$ cat src/rtl/resilient_controller_if.sv
// rtl/resilient_controller_if.sv - handshake, delay-element and error-rail bundle of one pipeline stage controller
interface resilient_controller_if;
    logic Lreq;
    logic Lack;
    logic LEreq;
    logic LEack;
    logic Rreq;
    logic REreq;
    logic REack;
    logic Rack;
    logic lclk;
    logic sample;
    logic Err0;
    logic Err1;

    // master = environment (stages, delay elements, detectors); slave = controller
    modport master (
        output Lreq, LEack, REreq, Rack, Err0, Err1,
        input  Lack, LEreq, Rreq, REack, lclk, sample
    );

    modport slave (
        input  Lreq, LEack, REreq, Rack, Err0, Err1,
        output Lack, LEreq, Rreq, REack, lclk, sample
    );
endinterface

$ cat src/rtl/resilient_controller.sv
// rtl/resilient_controller.sv - error-resilient bundled-data stage controller: latch enable, error window, token forwarding
module resilient_controller #(
    parameter int SYNC_STAGES = 2
) (
    input  logic                   clk,
    input  logic                   rst,
    resilient_controller_if.slave  bus
);

    typedef enum logic [2:0] {
        S_IDLE,
        S_OPEN,
        S_EVAL,
        S_EXT,
        S_FWD
    } state_t;

    logic [5:0] w_in;
    logic [5:0] r_sync [SYNC_STAGES];
    logic [5:0] w_s;

    logic w_lreq;
    logic w_leack;
    logic w_rereq;
    logic w_rack;
    logic w_err0;
    logic w_err1;

    state_t r_state;
    state_t w_state_nxt;

    logic r_lack,   w_lack_nxt;
    logic r_lereq,  w_lereq_nxt;
    logic r_rreq,   w_rreq_nxt;
    logic r_reack,  w_reack_nxt;
    logic r_lclk,   w_lclk_nxt;
    logic r_sample, w_sample_nxt;

    assign w_in = {bus.Err1, bus.Err0, bus.Rack, bus.REreq, bus.LEack, bus.Lreq};

    // Every asynchronous input crosses the same-depth chain so relative ordering is preserved
    always_ff @(posedge clk or negedge rst) begin
        if (!rst) begin
            for (int i = 0; i < SYNC_STAGES; i++) begin
                r_sync[i] <= '0;
            end
        end else begin
            r_sync[0] <= w_in;
            for (int i = 1; i < SYNC_STAGES; i++) begin
                r_sync[i] <= r_sync[i-1];
            end
        end
    end

    assign w_s     = r_sync[SYNC_STAGES-1];
    assign w_lreq  = w_s[0];
    assign w_leack = w_s[1];
    assign w_rereq = w_s[2];
    assign w_rack  = w_s[3];
    assign w_err0  = w_s[4];
    assign w_err1  = w_s[5];

    always_ff @(posedge clk or negedge rst) begin
        if (!rst) begin
            r_state  <= S_IDLE;
            r_lack   <= 1'b0;
            r_lereq  <= 1'b0;
            r_rreq   <= 1'b0;
            r_reack  <= 1'b0;
            r_lclk   <= 1'b0;
            r_sample <= 1'b0;
        end else begin
            r_state  <= w_state_nxt;
            r_lack   <= w_lack_nxt;
            r_lereq  <= w_lereq_nxt;
            r_rreq   <= w_rreq_nxt;
            r_reack  <= w_reack_nxt;
            r_lclk   <= w_lclk_nxt;
            r_sample <= w_sample_nxt;
        end
    end

    always_comb begin
        w_state_nxt  = r_state;
        w_lack_nxt   = r_lack;
        w_lereq_nxt  = r_lereq;
        w_rreq_nxt   = r_rreq;
        w_reack_nxt  = r_reack;
        w_lclk_nxt   = r_lclk;
        w_sample_nxt = r_sample;

        case (r_state)
            S_IDLE: begin
                // Start only once every return-to-zero of the previous token has been seen
                if (w_lreq && !r_lack && !w_rack && !r_reack && !w_leack &&
                    !w_rereq && !w_err0 && !w_err1) begin
                    w_lclk_nxt  = 1'b1;
                    w_lack_nxt  = 1'b1;
                    w_lereq_nxt = 1'b1;
                    w_state_nxt = S_OPEN;
                end
            end
            S_OPEN: begin
                if (w_leack) begin
                    w_lclk_nxt   = 1'b0;
                    w_sample_nxt = 1'b1;
                    w_state_nxt  = S_EVAL;
                end
            end
            S_EVAL: begin
                if (w_err1) begin
                    w_sample_nxt = 1'b0;
                    w_lereq_nxt  = 1'b0;
                    w_rreq_nxt   = 1'b1;
                    w_state_nxt  = S_EXT;
                end else if (w_err0) begin
                    w_sample_nxt = 1'b0;
                    w_lereq_nxt  = 1'b0;
                    w_reack_nxt  = 1'b1;
                    w_state_nxt  = S_FWD;
                end
            end
            S_EXT: begin
                if (w_rereq) begin
                    w_rreq_nxt  = 1'b0;
                    w_reack_nxt = 1'b1;
                    w_state_nxt = S_FWD;
                end
            end
            S_FWD: begin
                if (w_rack) begin
                    w_reack_nxt = 1'b0;
                    w_state_nxt = S_IDLE;
                end
            end
            default: begin
                w_state_nxt = S_IDLE;
            end
        endcase

        // Left return-to-zero is decoupled from the token's progress through the stage
        if (r_lack && !w_lreq) begin
            w_lack_nxt = 1'b0;
        end
    end

    assign bus.Lack   = r_lack;
    assign bus.LEreq  = r_lereq;
    assign bus.Rreq   = r_rreq;
    assign bus.REack  = r_reack;
    assign bus.lclk   = r_lclk;
    assign bus.sample = r_sample;

endmodule

$ cat src/flat_wrapper.sv
// flat-port wrapper written by rule: the top's interface ports become plain ports
module resilient_controller_flat 
#(
    parameter int SYNC_STAGES = 2
)
  (clk, rst, bus_Lreq, bus_LEack, bus_REreq, bus_Rack, bus_Err0, bus_Err1, bus_Lack, bus_LEreq, bus_Rreq, bus_REack, bus_lclk, bus_sample);
  resilient_controller_if bus_i ();
  input  logic clk;
  input  logic rst;
  input wire logic [$bits(bus_i.Lreq)-1:0] bus_Lreq;
  input wire logic [$bits(bus_i.LEack)-1:0] bus_LEack;
  input wire logic [$bits(bus_i.REreq)-1:0] bus_REreq;
  input wire logic [$bits(bus_i.Rack)-1:0] bus_Rack;
  input wire logic [$bits(bus_i.Err0)-1:0] bus_Err0;
  input wire logic [$bits(bus_i.Err1)-1:0] bus_Err1;
  output wire logic [$bits(bus_i.Lack)-1:0] bus_Lack;
  output wire logic [$bits(bus_i.LEreq)-1:0] bus_LEreq;
  output wire logic [$bits(bus_i.Rreq)-1:0] bus_Rreq;
  output wire logic [$bits(bus_i.REack)-1:0] bus_REack;
  output wire logic [$bits(bus_i.lclk)-1:0] bus_lclk;
  output wire logic [$bits(bus_i.sample)-1:0] bus_sample;
  assign bus_i.Lreq = bus_Lreq;
  assign bus_i.LEack = bus_LEack;
  assign bus_i.REreq = bus_REreq;
  assign bus_i.Rack = bus_Rack;
  assign bus_i.Err0 = bus_Err0;
  assign bus_i.Err1 = bus_Err1;
  assign bus_Lack = bus_i.Lack;
  assign bus_LEreq = bus_i.LEreq;
  assign bus_Rreq = bus_i.Rreq;
  assign bus_REack = bus_i.REack;
  assign bus_lclk = bus_i.lclk;
  assign bus_sample = bus_i.sample;
  resilient_controller #(.SYNC_STAGES(SYNC_STAGES)) u_core (.clk(clk), .rst(rst), .bus(bus_i));
endmodule
$ cat config.mk
export PLATFORM = asap7
export DESIGN_NAME = resilient_controller_flat
export DESIGN_NICKNAME = d
export VERILOG_FILES = /design/src/rtl/resilient_controller_if.sv /design/src/rtl/resilient_controller.sv /design/src/flat_wrapper.sv
export SDC_FILE = /design/constraint.sdc
export NUM_CORES = 1
export LEC_CHECK = 0
export BUFFER_PORTS_ARGS = -buffer_cell BUFx3_ASAP7_75t_R
export CELL_PAD_IN_SITES_DETAIL_PLACEMENT = 0
export CELL_PAD_IN_SITES_GLOBAL_PLACEMENT = 1
export CORE_ASPECT_RATIO = 0.6
export CORE_MARGIN = 0.5
export CORE_UTILIZATION = 40
export CORNER = BC
export CTS_BUF_LIST = BUFx2_ASAP7_75t_R
export DETAILED_ROUTE_END_ITERATION = 16
export GPL_TIMING_DRIVEN = 0
export PLACE_DENSITY = 0.69
export SYNTH_ARGS = -nofsm -noshare
export SYNTH_HDL_FRONTEND = slang
export SYNTH_SLANG_ARGS = --single-unit
export TNS_END_PERCENT = 5
$ cat constraint.sdc
# times in ps, capacitances in fF
create_clock -name clk -period 200 [get_ports clk]
set_input_delay 40 -clock clk [delete_from_list [all_inputs] [get_ports clk]]
set_output_delay 40 -clock clk [all_outputs]
set_load 1 [all_outputs]
# [After elaboration in Yosys (flattened, before gate mapping)]
# Index checks and enable logic that the tools add are counted.
[word_totals] register_bits=21 inputBits=8 out_inout_bits=6 elab_cells=77
[op_classes] eq_ne=12 mux=25 n_reduce_logical=31
[ops] op="2-to-1 mux 3 bit" n=6
[ops] op="case mux 3 bit (5 select lines)" n=1
[ops] op="2-to-1 mux 1 bit" n=13
[ops] op="!= test 2 x 1 -> 1 bit, second input constant" n=6
[ops] op="AND reduction 3 bit" n=4
[ops] op="nonzero test 2 bit" n=6
[ops] op="AND reduction 5 bit" n=2
[ops] op="logical AND 1 bit" n=8
[ops] op="zero test 1 bit" n=8
[ops] op="case mux 1 bit (2 select lines)" n=4
[ops] op="equality test 3 x 2 -> 1 bit, second input constant" n=2
[ops] op="equality test 3 x 1 -> 1 bit, second input constant" n=1
[ops] op="equality test 3 bit, second input constant" n=1
[ops] op="zero test 3 bit" n=1
[ops] op="!= test 3 x 1 -> 1 bit, second input constant" n=1
[ops] op="case mux 1 bit (3 select lines)" n=1
[ops] op="nonzero test 3 bit" n=1
[ops] op="!= test 2 bit, second input constant" n=1
[ops] op="AND reduction 2 bit" n=1

# [Logic depth before layout (Yosys ltp)]
# Gate-level depths: netlist of run 1.
[depth] depth_word=11 depth_mapped=6 depth_no_buf=5

# [Worst setup path before layout of run 1]
# OpenSTA, ideal clock, no wires.
[synth_path] kind="reg2reg" from="reg u_core.r_sync (netlist bit u_core.w_s[5])" to="reg u_core.r_state[0]" setup_time_ps=14.6 arrival_ps=155.5 required_ps=185.4 path_slack_ps=29.9 path_stages_with_launch=6 path_buffers=0 period_less_slack_ps=170.1 path_cell_list="DFFASRHQNx1 > AND4x1 > AND5x2 > AO21x1 > AND4x1 > AO21x2"
[synth_via] elab_chain_len=4 word_cells_on_any_way=7 cone_classes="2 x eq/ne; 2 x mux; 3 x reduce/logical"
[synth_lines] element="start: declaration" line_no="resilient_controller.sv:19" text="logic [5:0] r_sync [SYNC_STAGES];"
[synth_lines] element="start signal: indexed assignment" line_no="resilient_controller.sv:50" text="r_sync[i] <= r_sync[i-1];"
[synth_lines] element="zero test 1 bit" line_no="resilient_controller.sv:96" text="!w_rereq && !w_err0 && !w_err1) begin"
[synth_lines] element="logical AND 1 bit" line_no="resilient_controller.sv:96"
[synth_lines] element="!= test 2 x 1 -> 1 bit (no line)"
[synth_lines] element="AND reduction 5 bit (no line)"
[synth_lines] element="end signal: assignment" line_no="resilient_controller.sv:73" text="r_state <= w_state_nxt;"
[synth_lines] element="end: declaration" line_no="resilient_controller.sv:29" text="state_t r_state;"
# Parallel ways exist; a longest one is shown, timed or not.
# A chain may end at the register's enable or synchronous reset.

# [Worst setup path in the final report of run 1]
# Same ends and word-level chain as after synthesis.

==> impl_metrics.py, run 1 <==
metrics = {
    "status": {
        "status": "finished, final reports clean",
    },
    "global_routing": {
        "grt_usage": 0.0533,
        "grt_pass1_wl_um": 287,
        "grt-ovfl-total": 0,
        "first_global_vias": 705,
        "grt_max_degree": 22,
    },
    "logic_synthesis": {
        "ys_seq_area_frac": 0.633,
        "synth_warnings": 1,
        "ys_seq_elements": 21,
        "yosysUniqueCellTypes": 22,
        "yosys.area.top_type": "DFFASRHQNx1",
        "syn_inst": 72,
        "synth_most_common_cell": "DFFASRHQNx1",
        "synth_top_cells_by_count": "21 x DFFASRHQNx1, 16 x INVx1, 7 x AO21x1",
        "synth_flop_cell": "DFFASRHQNx1",
        "synth_area_um2": 12.6,
        "async_flop_share": 1.00,
        "syn_avg_cell_area_um2": 0.175,
        "yosys.area.top_type_share": 0.633,
        "synth.area.top_cells": "DFFASRHQNx1 63%, INVx1 5.6%, AO21x1 4.9%, AND5x2 4.6%, AOI21x1 2.8%",
    },
    "setup_path": {
        "crit_required_ps": 223,
        "crit_start": "u_core.w_s[5]",
        "cp-start-kind": "flop",
        "arrival_ps": 202,
        "end_kind": "flop",
        "timing.rr.start": "u_core.w_s[5]",
        "worstSetupPathType": "flop to flop",
        "critPathMaxFanout": 6,
    },
    "clocking": {
        "cts_buffers": 3,
        "htreeDepth": 1,
        "path_clk_slew_ps": 27,
        "clk_latency_ps": 36,
        "post-cts-setup-buffer-count": 0,
        "cts_tree": "done",
        "clockBufferDepth": 2,
        "cts-root-buf": "BUFx2",
        "cts.sinks": 21,
    },
    "sta": {
        "setup_viol": 0,
        "fin_ws_ps": 21.1,
        "min_period_ps": 179,
        "rsz0062_at_grt": "false",
        "max_slew.worst_pin.slew_ps": 52.1,
        "fin_tns_setup_ps": 0,
        "clock.fmax_ghz": 5.59,
        "finalClockSkew_ps": 3.50,
        "fin_hold_ws_ps": 3.56,
        "drv_slew": 0,
        "max_slew_margin": 0.837,
        "hold_viol": 0,
        "min_period_over_period": 0.894,
    },
    "final_layout": {
        "antenna_cells": 0,
        "nets": 124,
        "syn_to_final_growth_pct": 28.8,
        "fin_util": 0.557,
        "drive_above_1_share": 0.296,
        "final_area_um2": 16.2,
    },
    "run": {
        "maxCapViolCount": 0,
    },
    "floorplanning": {
        "dieHeight_um": 5.34,
        "rows": 15,
        "core_area_um2": 29.1,
        "die_width_um": 8.24,
        "die_area_um2": 44.0,
        "num_io_pins": 14,
        "start_util": 0.433,
    },
    "place": {
        "dpl_cell_area_um2": 15.5,
        "finalWeightedCongestion": 0.495,
        "port_buffers": 13,
        "post-place-ws_ps": 24.8,
        "hpwl_um": 127,
    },
    "power_and_ir_drop": {
        "power_per_cell_area_nw_per_um2": 25900,
        "p_leak_nw": 7.14,
        "ir_drop_uv": 4840,
    },
    "detailed_routing": {
        "drc": 0,
        "drtIter0Drc": 8,
        "wl_per_cell_um": 1.17,
        "drt_wl_total_um": 169,
        "vias": 743,
        "dr.pass1.iters": 2,
        "ant_nets": 0,
        "dr_wl_m4_um": 10,
        "wl_m3_um": 86,
        "wl_m2_um": 68,
        "via_per_inst": 5.12,
    },
    "hold_path": {
        "hold_class": "input port to async pin",
    },
}
==> flip-flops by register name, summed over array words and instances (netlist names) <==
name,count
u_core.bus.REack,1
u_core.r_state,3
u_core.bus.Lack,1
u_core.bus.Rreq,1
u_core.w_s,6
u_core.bus.lclk,1
u_core.r_sync,6
u_core.bus.sample,1
u_core.bus.LEreq,1
==> final timing paths <==
| kind | cells after the start | endpoint | slack, ps |
|---|---|---|---|
| max | 5 | u_core.r_state[0] | 21 |
| min | 1 | u_core.r_sync[11] | 4 |
| max reg2reg | 5 | u_core.r_state[0] | 21 |
| min reg2reg | 1 | u_core.w_s[0] | 31 |
| max in group asynchronous | 1 | u_core.bus.Rreq | 184 |
| min in group clk | 2 | u_core.r_sync[10] | 12 |
==> report_power, final <==
group	switching (mW)	internal, mW	leakage [nW]
clock	0.0516	0.0239	0.196
combinational	0.0773	0.0801	4.53
sequential	0.0261	0.161	2.41
==> metal layers <==
metal / global-route usage / part of all wire / vias up
M7: 0 / 0 / -
M6: 0 / 0 / 0
M1: - / - / 298
M2: 0.117 / 0.40 / 411
M3: 0.105 / 0.51 / 26
M4: 0.0275 / 0.059 / 8
M5: 0.0136 / 0.018 / 0
==> metrics by stage <==
step / total power, mW / cells
floorplan: 0.309 / 92
global placement: 0.345 / 135
detailed placement: 0.347 / 135
CTS: 0.424 / 145
global route: 0.435 / 145
finish: 0.420 / 145
==> worst max-delay path, stage by stage (launching register included) <==
cell and delay (ps):
DFFASRHQNx1 60, AND4x1 28, AND5x2 31, AO21x1 14, AND4x1 22, AO21x2 12
==> kinds of logic after synthesis <==
| family | Yosys count | synth area share |
|---|---|---|
| flip-flops | 21 | 0.633 |
| AO/OA/AOI/OAI | 15 | 0.125 |
| buffers and inverters | 18 | 0.0730 |
| AND/OR/NAND/NOR | 17 | 0.166 |
| other | 1 | 0.00348 |
==> cell type report <==
cell class                 instances  area [um^2]
tie                               21        0.919
inverter                          17        0.773
tap                               30        0.875
clock inverter                     1       0.0875
buffer                             1        0.146
fill                             145         12.9
sequential                        21         7.96
multi-input combinational         32         3.66
clock buffer                       3        0.219
timing repair buffer              19         1.57
==> placed cells by master (no fill, tap or decap) <==
master,netlist,routed
OR3x1,1,1
BUFx2,0,9
NOR3x1,1,1
AO21x1,7,7
OR3x4,1,1
AND2x2,3,3
NOR2x1,1,1
OAI21x1,1,1
INVx1,16,16
OR4x1,2,2
AND5x2,2,2
BUFx3,0,13
OA211x2,1,1
NAND2x1,2,2
AND4x1,3,3
TIEHIx1,1,21
INVx4,0,1
DFFASRHQNx1,21,21
AOI211x1,1,1
AO21x2,1,1
INVx3,1,1
AND3x1,1,1
AOI21x1,3,3
OA21x2,1,1
BUFx6f,1,1
==> repair_timing <==
item	in CTS	in global routing
hold buffers	6	0
setup endpoints to repair	0	0
gates resized for setup	0	0
endpoints found under the hold margin	6	0
(Power assumes the default switching activity.)
==> run 2, diff against run 1 <==
--- a/config.mk
+++ b/config.mk
@@ -14,3 +14,3 @@
 export CORNER = BC
-export CTS_BUF_LIST = BUFx2_ASAP7_75t_R
+export CTS_BUF_LIST = BUFx16f_ASAP7_75t_R
 export DETAILED_ROUTE_END_ITERATION = 16
==> constraint.sdc (replaced) <==
# times in ps, capacitances in fF
create_clock -name clk -period 200 [get_ports clk]
set_input_delay 30 -clock clk [delete_from_list [all_inputs] [get_ports clk]]
set_output_delay 30 -clock clk [all_outputs]
set_load 1 [all_outputs]
==> run 2 against run 1 <==
Net effect:
- count of clock-buffer cells in the layout is the same
- sequential share of layout area decreased by 2.2 points
- largest power group is now the clock network
- maximum frequency increased by 1.4%
- critical endpoint unchanged
- highest routed layer unchanged
==> impl_metrics.py, run 2 (same netlist as run 1, synthesis figures left out) <==
metrics = {
    "status": {
        "status": "finished, final reports clean",
    },
    "run": {
        "maxCapViolCount": 0,
    },
    "sta": {
        "hold_viol": 0,
        "min_period_ps": 176,
        "drv_slew": 0,
        "clock.fmax_ghz": 5.67,
        "setup_viol": 0,
        "min_period_over_period": 0.882,
        "fin_hold_ws_ps": 4.40,
        "fin_tns_setup_ps": 0,
        "max_slew_margin": 0.837,
        "fin_ws_ps": 23.6,
        "max_slew.worst_pin.slew_ps": 52.0,
        "rsz0062_at_grt": "false",
        "finalClockSkew_ps": 1.42,
    },
    "detailed_routing": {
        "via_per_inst": 5.05,
        "dr.pass1.iters": 2,
        "wl_m3_um": 87,
        "highest_layer": "M5",
        "drc": 0,
        "vias": 732,
        "drtIter0Drc": 5,
        "wl_per_cell_um": 1.18,
        "drt_wl_total_um": 171,
        "ant_nets": 0,
        "wl_m2_um": 67,
        "dr_wl_m4_um": 11,
    },
    "place": {
        "dp.cells": 135,
        "post-place-ws_ps": 24.8,
        "port_buffers": 13,
        "hpwl_um": 127,
        "dpl_cell_area_um2": 15.5,
        "finalWeightedCongestion": 0.495,
    },
    "setup_path": {
        "cp-start-kind": "flop",
        "crit_start": "u_core.w_s[5]",
        "crit_required_ps": 215,
        "critPathMaxFanout": 6,
        "end_kind": "flop",
        "worstSetupPathType": "flop to flop",
        "arrival_ps": 191,
        "timing.rr.start": "u_core.w_s[5]",
    },
    "clocking": {
        "path_clk_slew_ps": 8,
        "clk_latency_ps": 28,
        "cts_tree": "done",
        "post-cts-setup-buffer-count": 0,
        "cts.sinks": 21,
        "clockBufferDepth": 2,
        "cts_buffers": 3,
        "cts-root-buf": "BUFx16f",
        "htreeDepth": 1,
    },
    "final_layout": {
        "multi_input_area_um2": 3.66,
        "fin_util": 0.583,
        "syn_to_final_growth_pct": 34.8,
        "stdcell_count": 145,
        "fillers": 141,
        "antenna_cells": 0,
        "final_area_um2": 17.0,
        "final-seq-area_um2": 7.96,
        "drive_above_1_share": 0.296,
        "mostFrequentLayoutCells": "21 x DFFASRHQNx1, 21 x TIEHIx1, 16 x INVx1",
        "nets": 124,
    },
    "floorplanning": {
        "core_area_um2": 29.1,
        "die_width_um": 8.24,
        "start_util": 0.433,
        "num_io_pins": 14,
        "die_area_um2": 44.0,
        "rows": 15,
        "dieHeight_um": 5.34,
    },
    "hold_path": {
        "hold_class": "input port to async pin",
    },
    "global_routing": {
        "grt_pass1_wl_um": 290,
        "grt-ovfl-total": 0,
        "grt_usage": 0.0552,
        "grt_max_degree": 22,
        "first_global_vias": 697,
    },
    "power_and_ir_drop": {
        "p_leak_nw": 7.98,
        "p_total_uw": 552,
        "power_per_cell_area_nw_per_um2": 32500,
        "ir_drop_uv": 7130,
    },
}
## run 2: cell count changes in the layout (fill, tap and decap cells not counted)
cell / previous run / this run
BUFx16f: 0 / 3
BUFx2: 9 / 6
## run 2: path summary, 6_finish.rpt
| check | endpoint | slack, ps | depth (start not counted) |
|---|---|---|---|
| min in group clk | u_core.r_sync[10] | 12 | 2 |
| max in group asynchronous | u_core.bus.LEreq | 184 | 1 |
| setup / recovery | u_core.r_state[0] | 24 | 5 |
| setup reg to reg | u_core.r_state[0] | 24 | 5 |
| hold / removal | u_core.r_sync[11] | 4 | 1 |
| hold reg to reg | u_core.w_s[0] | 31 | 1 |
## run 2: critical path, cell delays in order (launching register included)
cell and delay, ps:
DFFASRHQNx1 55, AND4x1 28, AND5x2 31, AO21x1 14, AND4x1 22, AO21x2 12
## run 2: report_power, final
part           leakage (nW)  switching, mW  internal (mW)
clock                  1.04         0.0650          0.140
combinational          4.53         0.0773         0.0801
sequential             2.41         0.0260          0.163
total                  7.98          0.168          0.383
## run 2: per-layer routing
metal | GRT usage | vias up
M1 | - | 298
M2 | 0.120 | 392
M3 | 0.105 | 33
M4 | 0.0247 | 9
M5 | 0.0230 | 0
M6 | 0 | 0
M7 | 0 | -
## run 2: what timing repair did
item	CTS	global route
hold endpoints to repair	6	0
hold buffers	6	0
gates resized for setup	0	0
## run 2: area by class of cell
type                    instances  share of cell area
flip-flops and latches         21               0.469
multi-input cells              32               0.216
repair buffers                 19              0.0929
clock buffers                   3              0.0567
tie cells                      21              0.0542
well taps                      30              0.0516
inverters                      17              0.0456
plain buffers                   1             0.00860
clock inverters                 1             0.00516
==> run 3, diff against run 2 <==
BUFFER_PORTS_ARGS = default   (was -buffer_cell BUFx3_ASAP7_75t_R)
DONT_BUFFER_PORTS = 1   (was default)
PLACE_DENSITY = default   (was 0.69)
PLACE_DENSITY_LB_ADDON = 0.1   (was default)
==> run 3 against run 2 <==
Net effect:
- core utilization down 2.2 points
- worst setup slack worse by 2.4 ps
- cell area shrank 3.7%
- highest routed layer unchanged
- non-clock buffer count decreased by 6
- register-to-register slack lost 2 ps
- clock power barely moved
- via count fell by 2.0%
- wire length fell by 0.58%
- global-route usage hardly changed
==> impl_metrics.py, run 3 (same netlist as run 1, synthesis figures left out) <==
metrics = {
    "detailed_routing": {
        "dr_wl_m4_um": 13,
        "wl_m2_um": 70,
        "drc": 0,
        "dr.pass1.iters": 2,
        "vias": 717,
        "ant_nets": 0,
        "wl_per_cell_um": 1.22,
        "drt_wl_total_um": 170,
        "via_per_inst": 5.16,
        "wl_m3_um": 79,
        "drtIter0Drc": 11,
    },
    "clocking": {
        "cts_tree": "done",
        "cts_buffers": 3,
        "post-cts-setup-buffer-count": 0,
        "cts.sinks": 21,
        "cts-root-buf": "BUFx16f",
        "path_clk_slew_ps": 9,
        "htreeDepth": 1,
        "clockBufferDepth": 2,
        "clk_latency_ps": 29,
    },
    "sta": {
        "finalClockSkew_ps": 1.78,
        "setup_viol": 0,
        "max_slew_margin": 0.797,
        "drv_slew": 0,
        "min_period_over_period": 0.894,
        "fin_tns_setup_ps": 0,
        "clock.fmax_ghz": 5.59,
        "hold_viol": 0,
        "rsz0062_at_grt": "false",
        "max_slew.worst_pin.slew_ps": 64.9,
        "min_period_ps": 179,
    },
    "power_and_ir_drop": {
        "power_per_cell_area_nw_per_um2": 32500,
        "ir_drop_uv": 7090,
        "p_leak_nw": 7.30,
    },
    "floorplanning": {
        "core_area_um2": 29.1,
        "start_util": 0.433,
        "dieHeight_um": 5.34,
        "num_io_pins": 14,
        "die_width_um": 8.24,
        "die_area_um2": 44.0,
        "rows": 15,
    },
    "setup_path": {
        "end_kind": "flop",
        "worstSetupPathType": "flop to flop",
        "r2r_cells": 5,
        "timing.rr.end": "u_core.r_state[0]",
        "crit_required_ps": 215,
        "timing.rr.start": "u_core.w_s[5]",
        "cp-start-kind": "flop",
        "arrival_ps": 194,
        "rrSetupSlack_ps": 21,
        "critPathMaxFanout": 6,
    },
    "global_routing": {
        "grt_usage": 0.0555,
        "grt_pass1_wl_um": 292,
        "grt-ovfl-total": 0,
        "grt_max_degree": 22,
        "first_global_vias": 668,
    },
    "place": {
        "finalWeightedCongestion": 0.494,
        "dpl_cell_area_um2": 14.3,
        "port_buffers": 0,
        "hpwl_um": 127,
    },
    "final_layout": {
        "mostFrequentLayoutCells": "21 x DFFASRHQNx1, 21 x TIEHIx1, 16 x INVx1",
        "syn_to_final_growth_pct": 29.8,
        "final_area_um2": 16.3,
        "drive_above_1_share": 0.257,
        "nets": 118,
        "antenna_cells": 0,
    },
    "hold_path": {
        "hold_class": "input port to async pin",
    },
    "run": {
        "maxCapViolCount": 0,
    },
    "status": {
        "status": "finished, final reports clean",
    },
}
## run 3: changes by cell type in the layout (fill, tap and decap cells not counted)
cell,previous run,this run
BUFx3,13,0
BUFx2,6,13
## run 3: through the flow
stage          hold WS, ps  instances  power, mW  setup slack (ps)   util
6_report              10.1        139      0.531              21.2  0.561
5_1_grt               11.0        139      0.547              16.1  0.561
4_1_cts             0.0296        134      0.532              21.5  0.549
3_5_place_dp          13.3        122      0.321              23.2  0.493
3_3_place_gp          13.4        122      0.320              23.5  0.493
2_1_floorplan         13.1         92      0.309              29.9      -
## run 3: critical path: stages (launching register included)
cell,delay (ps)
DFFASRHQNx1,56
AND4x1,28
AND5x2,31
AO21x1,15
AND4x1,22
AO21x2,13
## run 3: repair_timing
action                    CTS  global route
hold endpoints to repair   27             5
gates resized for setup     0             0
hold buffers                8             5
## run 3: where the power goes
part	total [mW]	internal, mW	leakage, nW	switching (mW)
sequential	0.189	0.163	2.41	0.0255
combinational	0.138	0.0642	3.85	0.0737
clock	0.205	0.140	1.04	0.0647
total	0.531	0.367	7.30	0.164
## run 3: how the worst max path moves through the flow
stage,start,end,slack (ps)
2_1_floorplan,u_core.w_s[5],u_core.r_state[0],30
3_3_place_gp,u_core.w_s[5],u_core.r_state[0],23
3_5_place_dp,u_core.w_s[5],u_core.r_state[0],23
4_1_cts,u_core.w_s[5],u_core.r_state[0],21
5_1_grt,u_core.w_s[5],u_core.r_state[0],16
6_report,u_core.w_s[5],u_core.r_state[0],21
## run 3: layout make-up
class	instances	area (um^2)
fill	151	12.8
tie	21	0.919
multi-input combinational	32	3.66
inverter	17	0.773
timing repair buffer	13	0.948
tap	30	0.875
clock inverter	1	0.0875
sequential	21	7.96
buffer	1	0.146
clock buffer	3	0.962
## run 3: per-layer routing
layer	vias to the layer above	GRT usage	share of wire
M3	27	0.100	0.46
M5	0	0.0199	0.035
M6	0	0	0
M1	286	-	-
M7	-	0	0
M4	9	0.0294	0.076
M2	395	0.126	0.41
